The PDK used here is ASAP7 with modified .lib files: the timing, capacitance and power values were changed, while the .lef, .gds and wire RC files are unchanged. All results below are for the modified .lib, and differ from what the original PDK gives.

<file path="src/rtl/seg7_scan_display.sv">
// ---------------------------------------------------------------------------
// seg7_scan_display
//
// Drives a multiplexed 4-digit common-anode 7-segment display from a 16-bit
// four-hex-digit value. Each digit is enabled for SCAN_DIV clocks in turn.
// The inputs are snapshotted once per scan frame, at the start of the digit 0
// slot, so a digit never shows a value that changes part-way through a frame.
//
// Parameters
//   SCAN_DIV  clocks each digit is enabled (dwell), legal range 2..2^20
//
// Ports
//   clk    in   system clock, all state on the rising edge
//   rst    in   asynchronous active-high reset
//   num    in   [15:0] four hex digits, digit i = num[4i+3:4i], digit 0 rightmost
//   dp     in   [3:0]  decimal point per digit, 1 = lit
//   blank  in   [3:0]  per-digit force-dark, 1 = digit fully off
//   lz_en  in   1 = suppress leading zeros
//   an     out  [3:0]  digit enables, active-low, an[i] drives digit i
//   seg    out  [7:0]  segments, active-low, {dp,g,f,e,d,c,b,a}
// ---------------------------------------------------------------------------
module seg7_scan_display #(
   parameter int SCAN_DIV = 50000
) (
   input  logic        clk,
   input  logic        rst,
   input  logic [15:0] num,
   input  logic [3:0]  dp,
   input  logic [3:0]  blank,
   input  logic        lz_en,
   output logic [3:0]  an,
   output logic [7:0]  seg
);

   localparam int             CW       = (SCAN_DIV > 2) ? $clog2(SCAN_DIV) : 1;
   localparam logic [CW-1:0]  DIV_LAST = CW'(SCAN_DIV - 1);

   logic [CW-1:0] div_cnt;
   logic [1:0]    idx;
   logic [15:0]   snap_num;
   logic [3:0]    snap_dp;
   logic [3:0]    snap_blank;
   logic          snap_lz;

   logic          div_wrap;
   logic          frame_load;
   logic [3:0]    nibble;
   logic          suppress;
   logic [6:0]    digit_segs;
   logic [3:0]    an_next;
   logic [7:0]    seg_next;

   assign div_wrap   = (div_cnt == DIV_LAST);
   assign frame_load = (div_cnt == '0) && (idx == 2'd0);

   // Active-low hex decode, {g,f,e,d,c,b,a}.
   function automatic logic [6:0] hex_decode(input logic [3:0] value);
      logic [6:0] segs;
      case (value)
         4'h0: segs = 7'h40;
         4'h1: segs = 7'h79;
         4'h2: segs = 7'h24;
         4'h3: segs = 7'h30;
         4'h4: segs = 7'h19;
         4'h5: segs = 7'h12;
         4'h6: segs = 7'h02;
         4'h7: segs = 7'h78;
         4'h8: segs = 7'h00;
         4'h9: segs = 7'h10;
         4'hA: segs = 7'h08;
         4'hB: segs = 7'h03;
         4'hC: segs = 7'h46;
         4'hD: segs = 7'h21;
         4'hE: segs = 7'h06;
         default: segs = 7'h0E;
      endcase
      return segs;
   endfunction

   // Prescaler and digit index.
   // NOTE: clocked state uses non-blocking assignments so every register
   // samples the pre-edge values of the others, independent of block order.
   always_ff @(posedge clk or posedge rst) begin
      if (rst) begin
         div_cnt <= '0;
         idx     <= 2'd0;
      end else if (div_wrap) begin
         div_cnt <= '0;
         idx     <= idx + 2'd1;
      end else begin
         div_cnt <= div_cnt + 1'b1;
      end
   end

   // Frame snapshot: inputs are sampled only at the start of a frame.
   // Resetting snap_blank to all ones keeps the display dark until the
   // first snapshot has reached the output register.
   always_ff @(posedge clk or posedge rst) begin
      if (rst) begin
         snap_num   <= 16'h0000;
         snap_dp    <= 4'h0;
         snap_blank <= 4'hF;
         snap_lz    <= 1'b0;
      end else if (frame_load) begin
         snap_num   <= num;
         snap_dp    <= dp;
         snap_blank <= blank;
         snap_lz    <= lz_en;
      end
   end

   // Digit selection, leading-zero suppression and output formatting.
   // NOTE: every output of this block gets a default first so no path can
   // leave a value held, which would infer a latch.
   always_comb begin
      nibble     = snap_num[idx*4 +: 4];
      suppress   = 1'b0;
      an_next    = 4'b1111;
      seg_next   = 8'hFF;
      digit_segs = 7'h7F;

      // A digit is a leading zero when it and every digit to its left are
      // zero; digit 0 always shows so that a zero value is still visible.
      case (idx)
         2'd3:    suppress = snap_lz && (snap_num[15:12] == 4'h0);
         2'd2:    suppress = snap_lz && (snap_num[15:8]  == 8'h00);
         2'd1:    suppress = snap_lz && (snap_num[15:4]  == 12'h000);
         default: suppress = 1'b0;
      endcase

      if (!suppress) begin
         digit_segs = hex_decode(nibble);
      end

      if (!snap_blank[idx]) begin
         an_next      = 4'b1111;
         an_next[idx] = 1'b0;
         // A suppressed digit stays enabled so its decimal point can light.
         seg_next     = {~snap_dp[idx], digit_segs};
      end
   end

   // Registered outputs, one edge behind idx and the snapshot.
   always_ff @(posedge clk or posedge rst) begin
      if (rst) begin
         an  <= 4'b1111;
         seg <= 8'hFF;
      end else begin
         an  <= an_next;
         seg <= seg_next;
      end
   end

endmodule

</file>
<file path="config.mk">
export PLATFORM = asap7
export DESIGN_NAME = seg7_scan_display
export DESIGN_NICKNAME = d
export VERILOG_FILES = /design/src/rtl/seg7_scan_display.sv
export SDC_FILE = /design/constraint.sdc
export NUM_CORES = 1
export LEC_CHECK = 0
export BUFFER_PORTS_ARGS = -buffer_cell BUFx2_ASAP7_75t_R
export CELL_PAD_IN_SITES_DETAIL_PLACEMENT = 2
export CELL_PAD_IN_SITES_GLOBAL_PLACEMENT = 2
export CORE_MARGIN = 1.5
export CORE_UTILIZATION = 44
export CORNER = TC
export DETAILED_ROUTE_END_ITERATION = 12
export PLACE_DENSITY = 0.87
export SYNTH_ARGS = -nofsm -noshare
export SYNTH_HDL_FRONTEND = slang
export SYNTH_SLANG_ARGS = --single-unit
export TC_NLDM_LIB_FILES = /design/modified/asap7sc7p5t_AO_RVT_TT_nldm_211120.lib /design/modified/asap7sc7p5t_INVBUF_RVT_TT_nldm_220122.lib /design/modified/asap7sc7p5t_OA_RVT_TT_nldm_211120.lib /design/modified/asap7sc7p5t_SIMPLE_RVT_TT_nldm_211120.lib /design/modified/asap7sc7p5t_SEQ_RVT_TT_nldm_220123.lib
</file>
<file path="constraint.sdc">
# times in ps, capacitances in fF
create_clock -name clk -period 543 [get_ports clk]
set_input_delay 108.6 -clock clk [delete_from_list [all_inputs] [get_ports clk]]
set_output_delay 108.6 -clock clk [all_outputs]
set_load 0.5 [all_outputs]
</file>
<file path="asap7_excerpts/config.mk">
# From asap7/config.mk (excerpt)
# A value set with ?= is a default, which the design's own settings replace.
export DONT_USE_CELLS          = *x1p*_ASAP7* *xp*_ASAP7*
export DONT_USE_CELLS          += SDF* ICG*
export MIN_ROUTING_LAYER       ?= M2
export MIN_CLK_ROUTING_LAYER   ?= M4
export MAX_ROUTING_LAYER       ?= M7
</file>
<file path="asap7_excerpts/tech.lef">
# From asap7/lef/asap7_tech_1x_201209.lef (excerpt)
LAYER M1
  TYPE ROUTING ;
  DIRECTION VERTICAL ;
  PITCH 0.036 ;
  WIDTH 0.018 ;
END M1
LAYER M2
  TYPE ROUTING ;
  DIRECTION HORIZONTAL ;
  WIDTH 0.018 ;
  PITCH 0.045 0.036 ;
END M2
LAYER M3
  TYPE ROUTING ;
  DIRECTION VERTICAL ;
  PITCH 0.036 ;
  WIDTH 0.018 ;
END M3
LAYER M4
  TYPE ROUTING ;
  DIRECTION HORIZONTAL ;
  PITCH 0.048 ;
  WIDTH 0.024 ;
END M4
LAYER M5
  TYPE ROUTING ;
  DIRECTION VERTICAL ;
  PITCH 0.048 ;
  WIDTH 0.024 ;
END M5
LAYER M6
  TYPE ROUTING ;
  DIRECTION HORIZONTAL ;
  PITCH 0.064 ;
  WIDTH 0.032 ;
END M6
LAYER M7
  TYPE ROUTING ;
  DIRECTION VERTICAL ;
  PITCH 0.064 ;
  WIDTH 0.032 ;
  TYPE ROUTING ;
  DIRECTION VERTICAL ;
END M7
# From asap7/lef/asap7sc7p5t_28_R_1x_220121a.lef (excerpt)
SITE asap7sc7p5t
  CLASS CORE ;
  SIZE 0.054 BY 0.270 ;
END asap7sc7p5t
</file>
<file path="asap7_excerpts/setRC.tcl">
# From asap7/setRC.tcl (excerpt)
# kohm/um and fF/um, for estimates until the routed wires are extracted.
set_layer_rc -layer M2 -resistance 4.62311E-02 -capacitance 1.84542E-01
set_layer_rc -layer M3 -resistance 3.63251E-02 -capacitance 1.53955E-01
set_layer_rc -layer M4 -resistance 2.03083E-02 -capacitance 1.89434E-01
set_layer_rc -layer M5 -resistance 1.93005E-02 -capacitance 1.71593E-01
set_layer_rc -layer M6 -resistance 1.18619E-02 -capacitance 1.76146E-01
set_layer_rc -layer M7 -resistance 1.25311E-02 -capacitance 1.47030E-01
set_wire_rc -signal -resistance 3.23151E-02 -capacitance 1.73323E-01
set_wire_rc -clock -resistance 5.13971E-02 -capacitance 1.44549E-01
</file>
<file path="asap7_excerpts/modified/cells.lib">
/* modified .lib: these are not the original PDK's values */
/* Excerpt of the modified library that the flow read. It holds, for a selection of cell families,
   the type with the most total area after synthesis of run 1. It also covers part of the worst
   setup path after synthesis of run 1. Delay tables are given for some arcs of that path, cut to
   the rows and columns near its slews and loads. Where several tables fit an arc's edges, the
   slowest sets its delay; tables that set no delay on this path are left out. Further tables are
   examples, with their first few index points only. Units and nominal conditions, the same in each
   file, are given once. Everything else is left out. */
/* /design/modified/asap7sc7p5t_AO_RVT_TT_nldm_211120.lib (modified) */
library (asap7sc7p5t_AO_RVT_TT_nldm_211120) {
  delay_model : table_lookup;
  capacitive_load_unit (1,ff);
  leakage_power_unit : "1pW";
  time_unit : "1ps";
  voltage_unit : "1V";
  nom_voltage : 0.7;
  lu_table_template (delay_template_7x7_x1) {
    variable_1 : input_net_transition;
    variable_2 : total_output_net_capacitance;
  }
  cell (AO211x2_ASAP7_75t_R) {
    area : 0.23328;
    leakage_power () {
      value : 403.695;
    }
    pin (Y) {
      direction : output;
      function : "(A1 * A2) + (B) + (C)";
      timing () {
        related_pin : "A1";
        timing_sense : positive_unate;
        timing_type : combinational;
        cell_rise (delay_template_7x7_x1) {
          index_1 ("5, 10, 20");
          index_2 ("1.44, 2.88, 5.76");
          values ( \
            "15.4671, 17.6925, 21.4848", \
            "16.252, 18.4905, 22.2838", \
            "17.9906, 20.216, 23.9939" \
          );
        }
      }
    }
    pin (A1) {
      direction : input;
      capacitance : 1.01321;
      rise_capacitance : 0.996492;
      fall_capacitance : 1.01321;
    }
    pin (A2) {
      direction : input;
      capacitance : 0.954677;
      rise_capacitance : 0.946168;
      fall_capacitance : 0.954677;
    }
    pin (B) {
      direction : input;
      capacitance : 0.91855;
      rise_capacitance : 0.903208;
      fall_capacitance : 0.91855;
    }
    pin (C) {
      direction : input;
      capacitance : 0.963053;
      rise_capacitance : 0.963053;
      fall_capacitance : 0.961012;
    }
  }
}
/* /design/modified/asap7sc7p5t_INVBUF_RVT_TT_nldm_220122.lib (modified) */
library (asap7sc7p5t_INVBUF_RVT_TT_nldm_211120) {
  lu_table_template (delay_template_7x7_x1) {
    variable_1 : input_net_transition;
    variable_2 : total_output_net_capacitance;
  }
  cell (BUFx2_ASAP7_75t_R) {
    area : 0.0729;
    leakage_power () {
      value : 229.196;
    }
    pin (Y) {
      direction : output;
      function : "A";
      timing () {
        related_pin : "A";
        timing_sense : positive_unate;
        timing_type : combinational;
        cell_rise (delay_template_7x7_x1) {
          index_1 ("5, 10, 20");
          index_2 ("1.44, 2.88, 5.76");
          values ( \
            "14.2255, 17.0106, 22.0294", \
            "15.7187, 18.4453, 23.5561", \
            "18.4324, 21.1775, 26.1741" \
          );
        }
      }
    }
    pin (A) {
      direction : input;
      capacitance : 0.646478;
      rise_capacitance : 0.646478;
      fall_capacitance : 0.646418;
    }
  }
  cell (INVx1_ASAP7_75t_R) {
    area : 0.04374;
    leakage_power () {
      value : 98.7365;
    }
    pin (Y) {
      direction : output;
      function : "!A";
      timing () {
        related_pin : "A";
        timing_sense : negative_unate;
        timing_type : combinational;
        cell_rise (delay_template_7x7_x1) {
          index_1 ("5, 10");
          index_2 ("0.72, 1.44");
          values ( \
            "3.59172, 5.11745", \
            "4.52367, 6.04027" \
          );
        }
      }
    }
    pin (A) {
      direction : input;
      capacitance : 0.626127;
      rise_capacitance : 0.626127;
      fall_capacitance : 0.625843;
    }
  }
}
/* /design/modified/asap7sc7p5t_OA_RVT_TT_nldm_211120.lib (modified) */
library (asap7sc7p5t_OA_RVT_TT_nldm_211120) {
  lu_table_template (delay_template_7x7_x1) {
    variable_1 : input_net_transition;
    variable_2 : total_output_net_capacitance;
  }
  power_lut_template (power_template_7x7_x1) {
    variable_1 : input_transition_time;
    variable_2 : total_output_net_capacitance;
  }
  cell (OA21x2_ASAP7_75t_R) {
    area : 0.10206;
    leakage_power () {
      value : 371.648;
    }
    pin (Y) {
      direction : output;
      function : "(A1 * B) + (A2 * B)";
      timing () {
        related_pin : "A1";
        timing_sense : positive_unate;
        timing_type : combinational;
        cell_rise (delay_template_7x7_x1) {
          index_1 ("5, 10, 20");
          index_2 ("1.44, 2.88");
          values ( \
            "19.1418, 22.4886", \
            "20.522, 23.8665", \
            "23.526, 26.8198" \
          );
        }
      }
      internal_power () {
        related_pin : "B";
        when : "(!A1 * A2)";
        rise_power (power_template_7x7_x1) {
          index_1 ("5, 10, 20");
          index_2 ("1.44, 2.88, 5.76");
          values ( \
            "0.169916, 0.178127, 0.186458", \
            "0.166293, 0.174257, 0.182801", \
            "0.1622, 0.165886, 0.175166" \
          );
        }
      }
    }
    pin (A1) {
      direction : input;
      capacitance : 0.721089;
      rise_capacitance : 0.711288;
      fall_capacitance : 0.721089;
    }
    pin (A2) {
      direction : input;
      capacitance : 0.760358;
      rise_capacitance : 0.759101;
      fall_capacitance : 0.760358;
    }
    pin (B) {
      direction : input;
      capacitance : 0.74445;
      rise_capacitance : 0.74445;
      fall_capacitance : 0.734644;
    }
  }
}
/* /design/modified/asap7sc7p5t_SIMPLE_RVT_TT_nldm_211120.lib (modified) */
library (asap7sc7p5t_SIMPLE_RVT_TT_nldm_211120) {
  lu_table_template (delay_template_7x7_x1) {
    variable_1 : input_net_transition;
    variable_2 : total_output_net_capacitance;
  }
  power_lut_template (power_template_7x7_x1) {
    variable_1 : input_transition_time;
    variable_2 : total_output_net_capacitance;
  }
  cell (AND2x2_ASAP7_75t_R) {
    area : 0.08748;
    leakage_power () {
      value : 215.692;
    }
    pin (Y) {
      direction : output;
      function : "(A * B)";
    }
    pin (A) {
      direction : input;
      capacitance : 0.434993;
      rise_capacitance : 0.434993;
      fall_capacitance : 0.423093;
    }
    pin (B) {
      direction : input;
      capacitance : 0.47369;
      rise_capacitance : 0.473422;
      fall_capacitance : 0.47369;
    }
  }
  cell (AND2x4_ASAP7_75t_R) {
    area : 0.1458;
    pin (Y) {
      direction : output;
      function : "(A * B)";
      timing () {
        related_pin : "B";
        timing_sense : positive_unate;
        timing_type : combinational;
        cell_rise (delay_template_7x7_x1) {
          index_1 ("5, 10");
          index_2 ("2.88, 5.76, 11.52");
          values ( \
            "10.6451, 12.6929, 16.2706", \
            "11.502, 13.5427, 17.1231" \
          );
        }
      }
    }
    pin (A) {
      direction : input;
      capacitance : 0.920538;
      rise_capacitance : 0.920538;
      fall_capacitance : 0.900126;
    }
    pin (B) {
      direction : input;
      capacitance : 0.887775;
      rise_capacitance : 0.886905;
      fall_capacitance : 0.887775;
    }
  }
  cell (MAJx2_ASAP7_75t_R) {
    area : 0.13122;
    leakage_power () {
      value : 485.703;
    }
    pin (Y) {
      direction : output;
      function : "(A * B) + (A * C) + (B * C)";
      timing () {
        related_pin : "A";
        timing_sense : positive_unate;
        timing_type : combinational;
        cell_rise (delay_template_7x7_x1) {
          index_1 ("5, 10, 20");
          index_2 ("1.44, 2.88");
          values ( \
            "18.3175, 21.5678", \
            "19.5644, 22.8083", \
            "22.2986, 25.5298" \
          );
        }
      }
    }
    pin (A) {
      direction : input;
      capacitance : 0.800808;
      rise_capacitance : 0.80032;
      fall_capacitance : 0.800808;
    }
    pin (B) {
      direction : input;
      capacitance : 1.51113;
      rise_capacitance : 1.49915;
      fall_capacitance : 1.51113;
    }
    pin (C) {
      direction : input;
      capacitance : 1.28507;
      rise_capacitance : 1.28507;
      fall_capacitance : 1.28396;
    }
  }
  cell (NAND2x1_ASAP7_75t_R) {
    area : 0.08748;
    leakage_power () {
      value : 146.889;
    }
    pin (Y) {
      direction : output;
      function : "(!A) + (!B)";
      timing () {
        related_pin : "A";
        timing_sense : negative_unate;
        timing_type : combinational;
        cell_rise (delay_template_7x7_x1) {
          index_1 ("5, 10");
          index_2 ("0.72, 1.44");
          values ( \
            "6.01872, 7.73795", \
            "7.01365, 8.78932" \
          );
        }
      }
      internal_power () {
        related_pin : "B";
        rise_power (power_template_7x7_x1) {
          index_1 ("5, 10, 20");
          index_2 ("0.72, 1.44, 2.88");
          values ( \
            "0.211346, 0.219753, 0.226562", \
            "0.203031, 0.209618, 0.217237", \
            "0.194806, 0.199818, 0.20741" \
          );
        }
      }
    }
    pin (A) {
      direction : input;
      capacitance : 0.930772;
      rise_capacitance : 0.930772;
      fall_capacitance : 0.896733;
    }
    pin (B) {
      direction : input;
      capacitance : 0.930911;
      rise_capacitance : 0.929512;
      fall_capacitance : 0.930911;
    }
  }
  cell (NOR2x1_ASAP7_75t_R) {
    area : 0.08748;
    leakage_power () {
      value : 202.695;
    }
    pin (Y) {
      direction : output;
      function : "(!A * !B)";
      timing () {
        related_pin : "A";
        timing_sense : negative_unate;
        timing_type : combinational;
        cell_rise (delay_template_7x7_x1) {
          index_1 ("5, 10");
          index_2 ("0.72, 1.44, 2.88");
          values ( \
            "5.60268, 7.29635, 10.6329", \
            "6.51035, 8.2174, 11.5713" \
          );
        }
      }
    }
    pin (A) {
      direction : input;
      capacitance : 1.07146;
      rise_capacitance : 1.03121;
      fall_capacitance : 1.07146;
    }
    pin (B) {
      direction : input;
      capacitance : 1.08838;
      rise_capacitance : 1.08838;
      fall_capacitance : 1.08574;
    }
  }
  cell (OR3x1_ASAP7_75t_R) {
    area : 0.08748;
    leakage_power () {
      value : 138.301;
    }
    pin (Y) {
      direction : output;
      function : "(A) + (B) + (C)";
      timing () {
        related_pin : "C";
        timing_sense : positive_unate;
        timing_type : combinational;
        cell_fall (delay_template_7x7_x1) {
          index_1 ("20, 40, 80");
          index_2 ("2.88, 5.76");
          values ( \
            "38.2391, 47.9173", \
            "41.7775, 51.4285", \
            "47.0809, 56.8996" \
          );
        }
      }
    }
    pin (A) {
      direction : input;
      capacitance : 0.67432;
      rise_capacitance : 0.67432;
      fall_capacitance : 0.67193;
    }
    pin (B) {
      direction : input;
      capacitance : 0.630491;
      rise_capacitance : 0.617587;
      fall_capacitance : 0.630491;
    }
    pin (C) {
      direction : input;
      capacitance : 0.630817;
      rise_capacitance : 0.616709;
      fall_capacitance : 0.630817;
    }
  }
  cell (OR4x1_ASAP7_75t_R) {
    area : 0.10206;
    pin (Y) {
      direction : output;
      function : "(A) + (B) + (C) + (D)";
      timing () {
        related_pin : "A";
        timing_sense : positive_unate;
        timing_type : combinational;
        cell_fall (delay_template_7x7_x1) {
          index_1 ("40, 80");
          index_2 ("2.88, 5.76");
          values ( \
            "48.1185, 58.5099", \
            "56.8481, 67.5486" \
          );
        }
      }
    }
    pin (A) {
      direction : input;
      capacitance : 0.679639;
      rise_capacitance : 0.679639;
      fall_capacitance : 0.675448;
    }
    pin (B) {
      direction : input;
      capacitance : 0.629115;
      rise_capacitance : 0.616824;
      fall_capacitance : 0.629115;
    }
    pin (C) {
      direction : input;
      capacitance : 0.624466;
      rise_capacitance : 0.612213;
      fall_capacitance : 0.624466;
    }
    pin (D) {
      direction : input;
      capacitance : 0.646644;
      rise_capacitance : 0.632463;
      fall_capacitance : 0.646644;
    }
  }
  cell (TIEHIx1_ASAP7_75t_R) {
    area : 0.04374;
    leakage_power () {
      value : 1.97287;
    }
    pin (H) {
      direction : output;
      function : "1";
    }
  }
  cell (XOR2x2_ASAP7_75t_R) {
    area : 0.16038;
    leakage_power () {
      value : 294.333;
    }
    pin (Y) {
      direction : output;
      function : "(A * !B) + (!A * B)";
      timing () {
        related_pin : "B";
        timing_sense : negative_unate;
        timing_type : combinational;
        when : "A";
        cell_rise (delay_template_7x7_x1) {
          index_1 ("10, 20, 40, 80");
          index_2 ("1.44, 2.88");
          values ( \
            "19.8794, 22.078", \
            "21.8889, 24.0871", \
            "25.2971, 27.5335", \
            "30.1609, 32.358" \
          );
        }
      }
    }
    pin (A) {
      direction : input;
      capacitance : 1.26155;
      rise_capacitance : 1.14963;
      fall_capacitance : 1.26155;
    }
    pin (B) {
      direction : input;
      capacitance : 1.33168;
      rise_capacitance : 1.33168;
      fall_capacitance : 1.32114;
    }
  }
}
/* /design/modified/asap7sc7p5t_SEQ_RVT_TT_nldm_220123.lib (modified) */
library (asap7sc7p5t_SEQ_RVT_TT_nldm_220123) {
  lu_table_template (delay_template_7x7) {
    variable_1 : input_net_transition;
    variable_2 : total_output_net_capacitance;
  }
  power_lut_template (passive_power_template_7x1) {
    variable_1 : input_transition_time;
  }
  cell (DFFASRHQNx1_ASAP7_75t_R) {
    area : 0.37908;
    leakage_power () {
      value : 429.947;
    }
    pin (QN) {
      direction : output;
      function : "IQN";
      timing () {
        related_pin : "CLK";
        timing_sense : non_unate;
        timing_type : rising_edge;
        cell_fall (delay_template_7x7) {
          index_1 ("5, 10");
          index_2 ("2.88, 5.76, 11.52");
          values ( \
            "57.1337, 68.5485, 86.921", \
            "58.6036, 70.0183, 88.3949" \
          );
        }
      }
    }
    pin (CLK) {
      direction : input;
      capacitance : 0.527705;
      rise_capacitance : 0.527705;
      fall_capacitance : 0.525649;
      internal_power () {
        when : "(!D * !RESETN * !SETN * !QN)";
        rise_power (passive_power_template_7x1) {
          index_1 ("5, 10, 20");
          values ( \
            "0.371149, 0.36711, 0.360327" \
          );
        }
      }
    }
    pin (D) {
      direction : input;
      capacitance : 0.640314;
      rise_capacitance : 0.640314;
      fall_capacitance : 0.636981;
    }
    pin (RESETN) {
      direction : input;
      capacitance : 0.843361;
      rise_capacitance : 0.843361;
      fall_capacitance : 0.840549;
    }
    pin (SETN) {
      direction : input;
      capacitance : 1.23057;
      rise_capacitance : 1.22805;
      fall_capacitance : 1.23057;
    }
    ff (IQN,IQNN) {
      clear : "!SETN";
      clocked_on : "CLK";
      next_state : "!D";
      preset : "!RESETN";
    }
  }
}
</file>
(results with the modified .lib)
# Use of the excerpt's cells after synthesis of run 1
[synth_cell_usage] lib_cell="DFFASRHQNx1" n=55 area_um2=20.849
[synth_cell_usage] lib_cell="NAND2x1" n=32 area_um2=2.799
[synth_cell_usage] lib_cell="OA21x2" n=27 area_um2=2.756
[synth_cell_usage] lib_cell="AO211x2" n=8 area_um2=1.866
[synth_cell_usage] lib_cell="AND2x2" n=15 area_um2=1.312
[synth_cell_usage] lib_cell="XOR2x2" n=8 area_um2=1.283
[synth_cell_usage] lib_cell="INVx1" n=24 area_um2=1.050
[synth_cell_usage] lib_cell="BUFx2" n=11 area_um2=0.802
[synth_cell_usage] lib_cell="OR3x1" n=8 area_um2=0.700
[synth_cell_usage] lib_cell="OR4x1" n=6 area_um2=0.612
[synth_cell_usage] lib_cell="NOR2x1" n=4 area_um2=0.350
[synth_cell_usage] lib_cell="AND2x4" n=2 area_um2=0.292
[synth_cell_usage] lib_cell="MAJx2" n=1 area_um2=0.131
[synth_cell_usage] lib_cell="TIEHIx1" n=1 area_um2=0.044
[synth_cell_usage] lib_cell="other types (14)" n=62 area_um2=7.348
[synth_cell_usage] lib_cell="total" n=264 area_um2=42.195

# Cell delays on the worst setup path before layout of run 1
# Ideal clock, no wire load.
[synth_launch] kind="register to register" launch_clk_at_ps=0.0
[synth_arcs] lib_cell="DFFASRHQNx1" pins="CLK->QN" edge_in_out="rise->fall" input_slew_ps=0.0 output_load_fF=5.21 cell_delay_ps=64.9
[synth_arcs] lib_cell="OR4x1" pins="A->Y" edge_in_out="fall->fall" input_slew_ps=45.0 output_load_fF=4.01 cell_delay_ps=53.3
[synth_arcs] lib_cell="OR4x1" pins="D->Y" edge_in_out="fall->fall" input_slew_ps=34.1 output_load_fF=3.68 cell_delay_ps=52.3
[synth_arcs] lib_cell="OR3x1" pins="C->Y" edge_in_out="fall->fall" input_slew_ps=32.1 output_load_fF=3.05 cell_delay_ps=40.9
[synth_arcs] lib_cell="XOR2x2" pins="B->Y" edge_in_out="fall->rise" input_slew_ps=26.0 output_load_fF=0.89 cell_delay_ps=22.1
[synth_arcs] lib_cell="AND2x4" pins="B->Y" edge_in_out="rise->rise" input_slew_ps=6.3 output_load_fF=0.64 cell_delay_ps=9.3
[synth_path_end] arrival_ps=242.8 t_required_ps=527.7 setup_slack_ps=284.9

(results with the modified .lib)
==> results of run 1 <==
-- area by class of cell --
type,count,area share
tie,55,0.04876
sequential,55,0.4226
clock buffer,6,0.01389
inverter,24,0.02128
multi-input combinational,173,0.3942
tap,70,0.04137
timing repair buffer,39,0.05792
-- final timing paths --
check | from | to | slack (ps) | depth (start not counted)
min in group asynchronous | rst | idx[1] | 80 | 2
max reg2reg | idx[0] | snap_num[6] | 206 | 4
min | snap_blank[3] | an[3] | 37 | 1
max | idx[0] | snap_num[6] | 206 | 4
min reg2reg | snap_blank[3] | an[3] | 37 | 1
max in group asynchronous | rst | snap_blank[1] | 327 | 3
-- power breakdown --
part | total, mW | leakage (nW) | switching [mW] | internal [mW]
clock | 0.0717 | 1.43 | 0.0406 | 0.0311
combinational | 0.0303 | 35.8 | 0.0148 | 0.0154
sequential | 0.130 | 14.3 | 0.00332 | 0.127
total | 0.232 | 51.5 | 0.0587 | 0.174
-- through the flow --
step	util	worst slack, ps	area (µm²)	std cells	hold WS (ps)
2_1_floorplan	-	284.9	44.56	318	42.18
3_3_place_gp	0.5268	223.8	48.65	416	43.78
3_5_place_dp	0.5268	220.6	48.65	416	44.96
4_1_cts	0.5342	213.2	49.34	422	37.73
5_1_grt	0.5342	195.3	49.34	422	38.51
6_report	0.5342	206.1	49.34	422	37.39
-- registers in the layout, summed over array words and instances (netlist names) --
register and cells:
an 4, div_cnt 16, idx 2, seg 8, snap_blank 4, snap_dp 4, snap_lz 1, snap_num 16
-- cells in the mapped netlist --
master,number,area (µm²)
BUFx2,11,0.8019
NAND3x1,1,0.1604
OR2x2,2,0.1750
INVx1,24,1.050
DFFASRHQNx1,55,20.85
TIEHIx1,1,0.04374
OR4x1,6,0.6124
OA211x2,8,0.9331
OA222x2,1,0.1750
NOR2x1,4,0.3499
OA21x2,27,2.756
OR5x1,1,0.1166
AO221x1,5,0.7290
MAJx2,1,0.1312
AND2x4,2,0.2916
XNOR2x2,3,0.4811
XOR2x2,8,1.283
AOI211x1,6,1.050
AOI22x1,2,0.2916
AO211x2,8,1.866
AND5x1,3,0.3499
OR3x1,8,0.6998
NAND2x1,32,2.799
AO21x1,10,0.8748
AND4x1,8,0.8165
AND3x1,7,0.6124
OAI21x1,5,0.5832
AND2x2,15,1.312
-- metal layers --
layer	wire length [µm]	vias to the layer above
M2	323	1556
M4	43	22
M1	-	1042
M7	0	-
M3	436	93
M6	0	0
M5	22	0
-- logic make-up after synthesis --
group           count (synthesis)  share of synthesized area
fa+ha+maj                       1                   0.003110
other cells                     1                   0.001037
simple gates                   89                     0.1966
buf+inv                        35                    0.04388
flops                          55                     0.4941
compound gates                 72                     0.2194
xor+xnor                       11                    0.04181
==> summary.txt, run 1 <==
Global routing
  – GR Overflow Total: 0
  – First-pass GRT wire length: 1361 µm
  – Vias in the first global route: 2,719
  – GR peak layer: M3
  – GRT M2 Usage: 0.1354
  – Gr usage total: 0.06307
  – Largest net degree at the start of global routing: 46
  – GR Util M3: 0.1379
  – Routing usage on M4: 0.01693

Place
  – DP HPWL: 649.5 µm
  – Placer Congestion: 0.5071
  – Port Buf Inserts: 38

Yosys
  – Synth unique cells: 28
  – Synth Warn #: 1
  – FF+latch count, synth: 55
  – Synth Instances: 264
  – Synth Area per Inst: 0.1598 µm²
  – Synth Cell Area: 42.20 µm²
  – Sequential area share after synthesis: 0.4941

Layout
  – Register Area: 20.85 µm²
  – Fill count: 619
  – Commonest cells after routing, fill and taps aside: DFFASRHQNx1 (55), TIEHIx1 (55), BUFx2 (43)
  – # diodes: 0
  – Layout cell share with drive strength beyond 1: 0.3409
  – Nets: 380
  – Area of the multi-input gates: 19.45 µm²
  – Area grow syn2layout: 16.93%

Detailed routing
  – DR vias: 2,713
  – Initial DRC Count: 76
  – Drt drc: 0
  – Routed WL: 825 µm
  – Detail Route Antenna Nets: 0
  – Router iterations before antenna repair: 4
  – DR vias/cell: 6.429
  – DR WL/cell: 1.955 µm

Critical path
  – Worst path top cell family by delay: simple AND/OR/NAND/NOR gates
  – Setup Crit Path Kind: register to register
  – Req. time, crit path: 578 ps
  – Worst path slowest cell: DFFASRHQNx1
  – Max stage delay on crit path: 112 ps
  – Crit path DAT: 372 ps
  – CP Launch Type: register
  – CP Buf/Inv Count: 0
  – CP max FO: 45
  – Cell Chain, Critical Path: AND4x1 -> AND5x1 -> NAND2x1 -> OA21x2
  – CP Capture Type: register

STA
  – Tmin final: 336.9 ps
  – RSZ-0062 raised after global routing: false
  – Slew Limit Headroom: 0.2075
  – Setup TNS Final: 0 ps
  – Skew final: 6.386 ps
  – Final Hold Violating Endpoints: 0
  – Upper clock frequency limit: 2.968 GHz
  – Final setup fails: 0
  – Slew Limit Fails: 0
  – Period utilization: 0.6204
  – Worst Tran Pin Value: 253.6 ps

CTS
  – Clk buf depth: 2
  – CTS sink count: 55
  – H-tree levels: 2
  – CTS root buf: BUFx2
  – CTS hold repair buffers: 0
  – Worst skew pair latency: 51 ps
  – Post_cts resized: 0
  – TritonCTS buffer count: 5
  – TritonCTS clock tree: done
  – Clock transition at path regs: 44 ps
  – # Post-CTS Setup Buffers: 0

Job
  – Max_cap viols: 0

Power and ir drop
  – VDD IR max: 1463 µV
  – Pleak: 51.51 nW
  – Power Total: 0.2324 mW
  – PwrDens: 4710 nW/µm²

Run status
  – Outcome: finished clean

Floorplan
  – Die area: 163.6 µm²
  – IO Count: 39
  – Die Ht: 12.79 µm
  – Initial core utilization: 0.4568
  – Row cnt: 35
  – Chip width: 12.79 µm
  – Core box area: 92.36 µm²

Worst hold path
  – HP Class: register to register
Power figures use the tool's default switching activity.
==> run 2: changes to the inputs <==
--- a/config.mk
+++ b/config.mk
@@ -9,10 +9,10 @@
 export CELL_PAD_IN_SITES_DETAIL_PLACEMENT = 2
 export CELL_PAD_IN_SITES_GLOBAL_PLACEMENT = 2
 export CORE_MARGIN = 1.5
-export CORE_UTILIZATION = 44
+export CORE_UTILIZATION = 41
 export CORNER = TC
 export DETAILED_ROUTE_END_ITERATION = 12
-export PLACE_DENSITY = 0.87
+export PLACE_DENSITY = 0.82
 export SYNTH_ARGS = -nofsm -noshare
 export SYNTH_HDL_FRONTEND = slang
 export SYNTH_SLANG_ARGS = --single-unit
==> constraint.sdc (replaced) <==
# times in ps, capacitances in fF
create_clock -name clk -period 310 [get_ports clk]
set_input_delay 62 -clock clk [delete_from_list [all_inputs] [get_ports clk]]
set_output_delay 62 -clock clk [all_outputs]
set_load 0.5 [all_outputs]
(results with the modified .lib)
==> run 2 against run 1 <==
Effect of this change:
- first-iteration DRC count down 25%
- critical path depth up 1
- largest cell class unchanged
- global-route usage down 0.58 points
- critical path type unchanged
- largest power group unchanged
- non-clock buffer count up 8
- wire length down 2.3%
- sequential cell count unchanged
==> summary.txt, run 2 (synthesis results as in run 1) <==
Power and ir drop
  – Sequential power share: 0.508 (was 0.561)
  – PwrDens: 8814 nW/µm² (was 4710 nW/µm²)
  – Clock power frac: 0.372 (was 0.308)
  – Pleak: 55.75 nW (was 51.51 nW)
  – P_int: 0.3380 mW (was 0.1736 mW)
  – Combinational power share: 0.119 (was 0.130)
  – VDD IR max: 2967 µV (was 1463 µV)
  – Total net switching power: 0.1107 mW (was 0.05873 mW)
  – Sw Share: 0.2467 (was 0.2527)

STA
  – Slew Limit Fails: 0 (unchanged)
  – Upper clock frequency limit: 3.667 GHz (was 2.968 GHz)
  – Period utilization: 0.8798 (was 0.6204)
  – Worst Tran Pin Value: 92.28 ps (was 253.6 ps)
  – Slew Limit Headroom: 0.7116 (was 0.2075)
  – Skew final: 7.660 ps (was 6.386 ps)
  – Final setup fails: 0 (unchanged)
  – Setup TNS Final: 0 ps (unchanged)
  – Final Hold Violating Endpoints: 0 (unchanged)
  – Tmin final: 272.7 ps (was 336.9 ps)
  – RSZ-0062 raised after global routing: false (unchanged)

CTS
  – CTS sink count: 55 (unchanged)
  – Clock transition at path regs: 49 ps (was 44 ps)
  – TritonCTS clock tree: done (unchanged)
  – TritonCTS buffer count: 5 (unchanged)
  – H-tree levels: 2 (unchanged)
  – Worst skew pair latency: 55 ps (was 51 ps)
  – CTS root buf: BUFx2 (unchanged)
  – CTS hold repair buffers: 0 (unchanged)
  – Post_cts resized: 0 (unchanged)
  – Clk buf depth: 2 (unchanged)
  – # Post-CTS Setup Buffers: 0 (unchanged)

Critical path
  – Worst path slowest cell: DFFASRHQNx1 (unchanged)
  – R2r worst-path depth: 5 (was 4)
  – CP max FO: 6 (was 45)
  – Max stage delay on crit path: 76 ps (was 112 ps)
  – CP Capture Type: register (unchanged)
  – CP Launch Type: register (unchanged)
  – Req. time, crit path: 356 ps (was 578 ps)
  – Crit path DAT: 318 ps (was 372 ps)
  – Cell Chain, Critical Path: OR4x1 -> OR4x1 -> OR3x1 -> XOR2x2 -> AND2x4 (was AND4x1 -> AND5x1 -> NAND2x1 -> OA21x2)
  – CP Buf/Inv Count: 0 (unchanged)
  – Stages on worst setup path: 5 (was 4)
  – Most frequent CP cell: OR4x1
  – Worst path top cell family by delay: simple AND/OR/NAND/NOR gates (unchanged)
  – Setup Crit Path Kind: register to register (unchanged)

Layout
  – # diodes: 0 (unchanged)
  – Layout cell share with drive strength beyond 1: 0.3591 (was 0.3409)
  – Area of the multi-input gates: 19.45 µm² (unchanged)
  – Area grow syn2layout: 20.66% (was 16.93%)
  – Commonest cells after routing, fill and taps aside: DFFASRHQNx1 (55), TIEHIx1 (55), BUFx2 (43) (unchanged)
  – Nets: 388 (was 380)
  – Fin area: 50.91 µm² (was 49.34 µm²)
  – Top Registers: div_cnt (16), snap_num (16), seg (8) (unchanged)
  – Register Area: 20.85 µm² (unchanged)
  – Fill count: 650 (was 619)
  – Final std cells w/o fill: 436 (was 422)

Detailed routing
  – DR vias/cell: 6.259 (was 6.429)
  – Router iterations before antenna repair: 4 (unchanged)
  – DR vias: 2,729 (was 2,713)
  – DR WL/cell: 1.849 µm (was 1.955 µm)
  – Routed WL: 806 µm (was 825 µm)
  – Initial DRC Count: 57 (was 76)
  – Detail Route Antenna Nets: 0 (unchanged)
  – Drt drc: 0 (unchanged)

Global routing
  – Gr usage total: 0.05731 (was 0.06307)
  – Vias in the first global route: 2,669 (was 2,719)
  – First-pass GRT wire length: 1333 µm (was 1361 µm)
  – GR Overflow Total: 0 (unchanged)
  – Largest net degree at the start of global routing: 23 (was 46)

Floorplan
  – Initial core utilization: 0.4183 (was 0.4568)
  – Core box area: 100.9 µm² (was 92.36 µm²)
  – Die Ht: 13.14 µm (was 12.79 µm)
  – IO Count: 39 (unchanged)
  – Die area: 172.8 µm² (was 163.6 µm²)
  – Row cnt: 37 (was 35)
  – Chip width: 13.14 µm (was 12.79 µm)

Run status
  – Outcome: finished clean (unchanged)

Place
  – Port Buf Inserts: 38 (unchanged)
  – Area after DPL: 49.59 µm² (was 48.65 µm²)
  – Placed Cells incl. Taps: 428 (was 416)
  – DP HPWL: 647.3 µm (was 649.5 µm)
  – Placer Congestion: 0.5005 (was 0.5071)

Worst hold path
  – HP Class: input port to async pin (was register to register)

Job
  – Max_cap viols: 0 (unchanged)
[run 2: layer usage]
| layer | up-vias | global-route usage | wire [µm] |
|---|---|---|---|
| M1 | 1060 | - | - |
| M2 | 1543 | 0.1273 | 331 |
| M3 | 108 | 0.1163 | 403 |
| M4 | 18 | 0.01824 | 51 |
| M5 | 0 | 0.01712 | 19 |
| M6 | 0 | 0 | 0 |
| M7 | - | 0 | 0 |
[run 2: metrics by stage]
step	setup WS (ps)	hold slack (ps)	total power, mW	utilization
after detailed placement	42.41	44.09	0.2898	0.4915
after CTS	38.29	17.89	0.4512	0.5047
after floorplan	51.92	42.18	0.2730	-
final	37.27	17.55	0.4488	0.5047
after global placement	47.44	43.73	0.2890	0.4915
after global routing	31.97	13.63	0.4600	0.5047
[run 2: path summary, 6_finish.rpt]
check                           endpoint           from  slack [ps]
min                         snap_num[15]            rst          18
max                           div_cnt[9]     div_cnt[1]          37
min in group clk             snap_num[4]         num[4]          19
min reg2reg                        an[3]  snap_blank[3]          39
max in group asynchronous  snap_blank[3]            rst         193
max reg2reg                   div_cnt[9]     div_cnt[1]          37
[run 2: power by group through the flow]
stage	combinational (mW)	sequential [mW]	clock (mW)
after CTS	0.0538	0.228	0.169
after floorplan	0.0378	0.235	0
after detailed placement	0.0537	0.236	0
after global routing	0.0567	0.229	0.175
after global placement	0.0531	0.236	0
final	0.0536	0.228	0.167
[run 2: cell type report]
cell class              count  area share
clock buffers               7     0.01976
multi-input cells         173      0.3820
flip-flops and latches     55      0.4095
well taps                  74     0.04238
clock inverters             1    0.006300
tie cells                  55     0.04725
repair buffers             47     0.07216
inverters                  24     0.02062
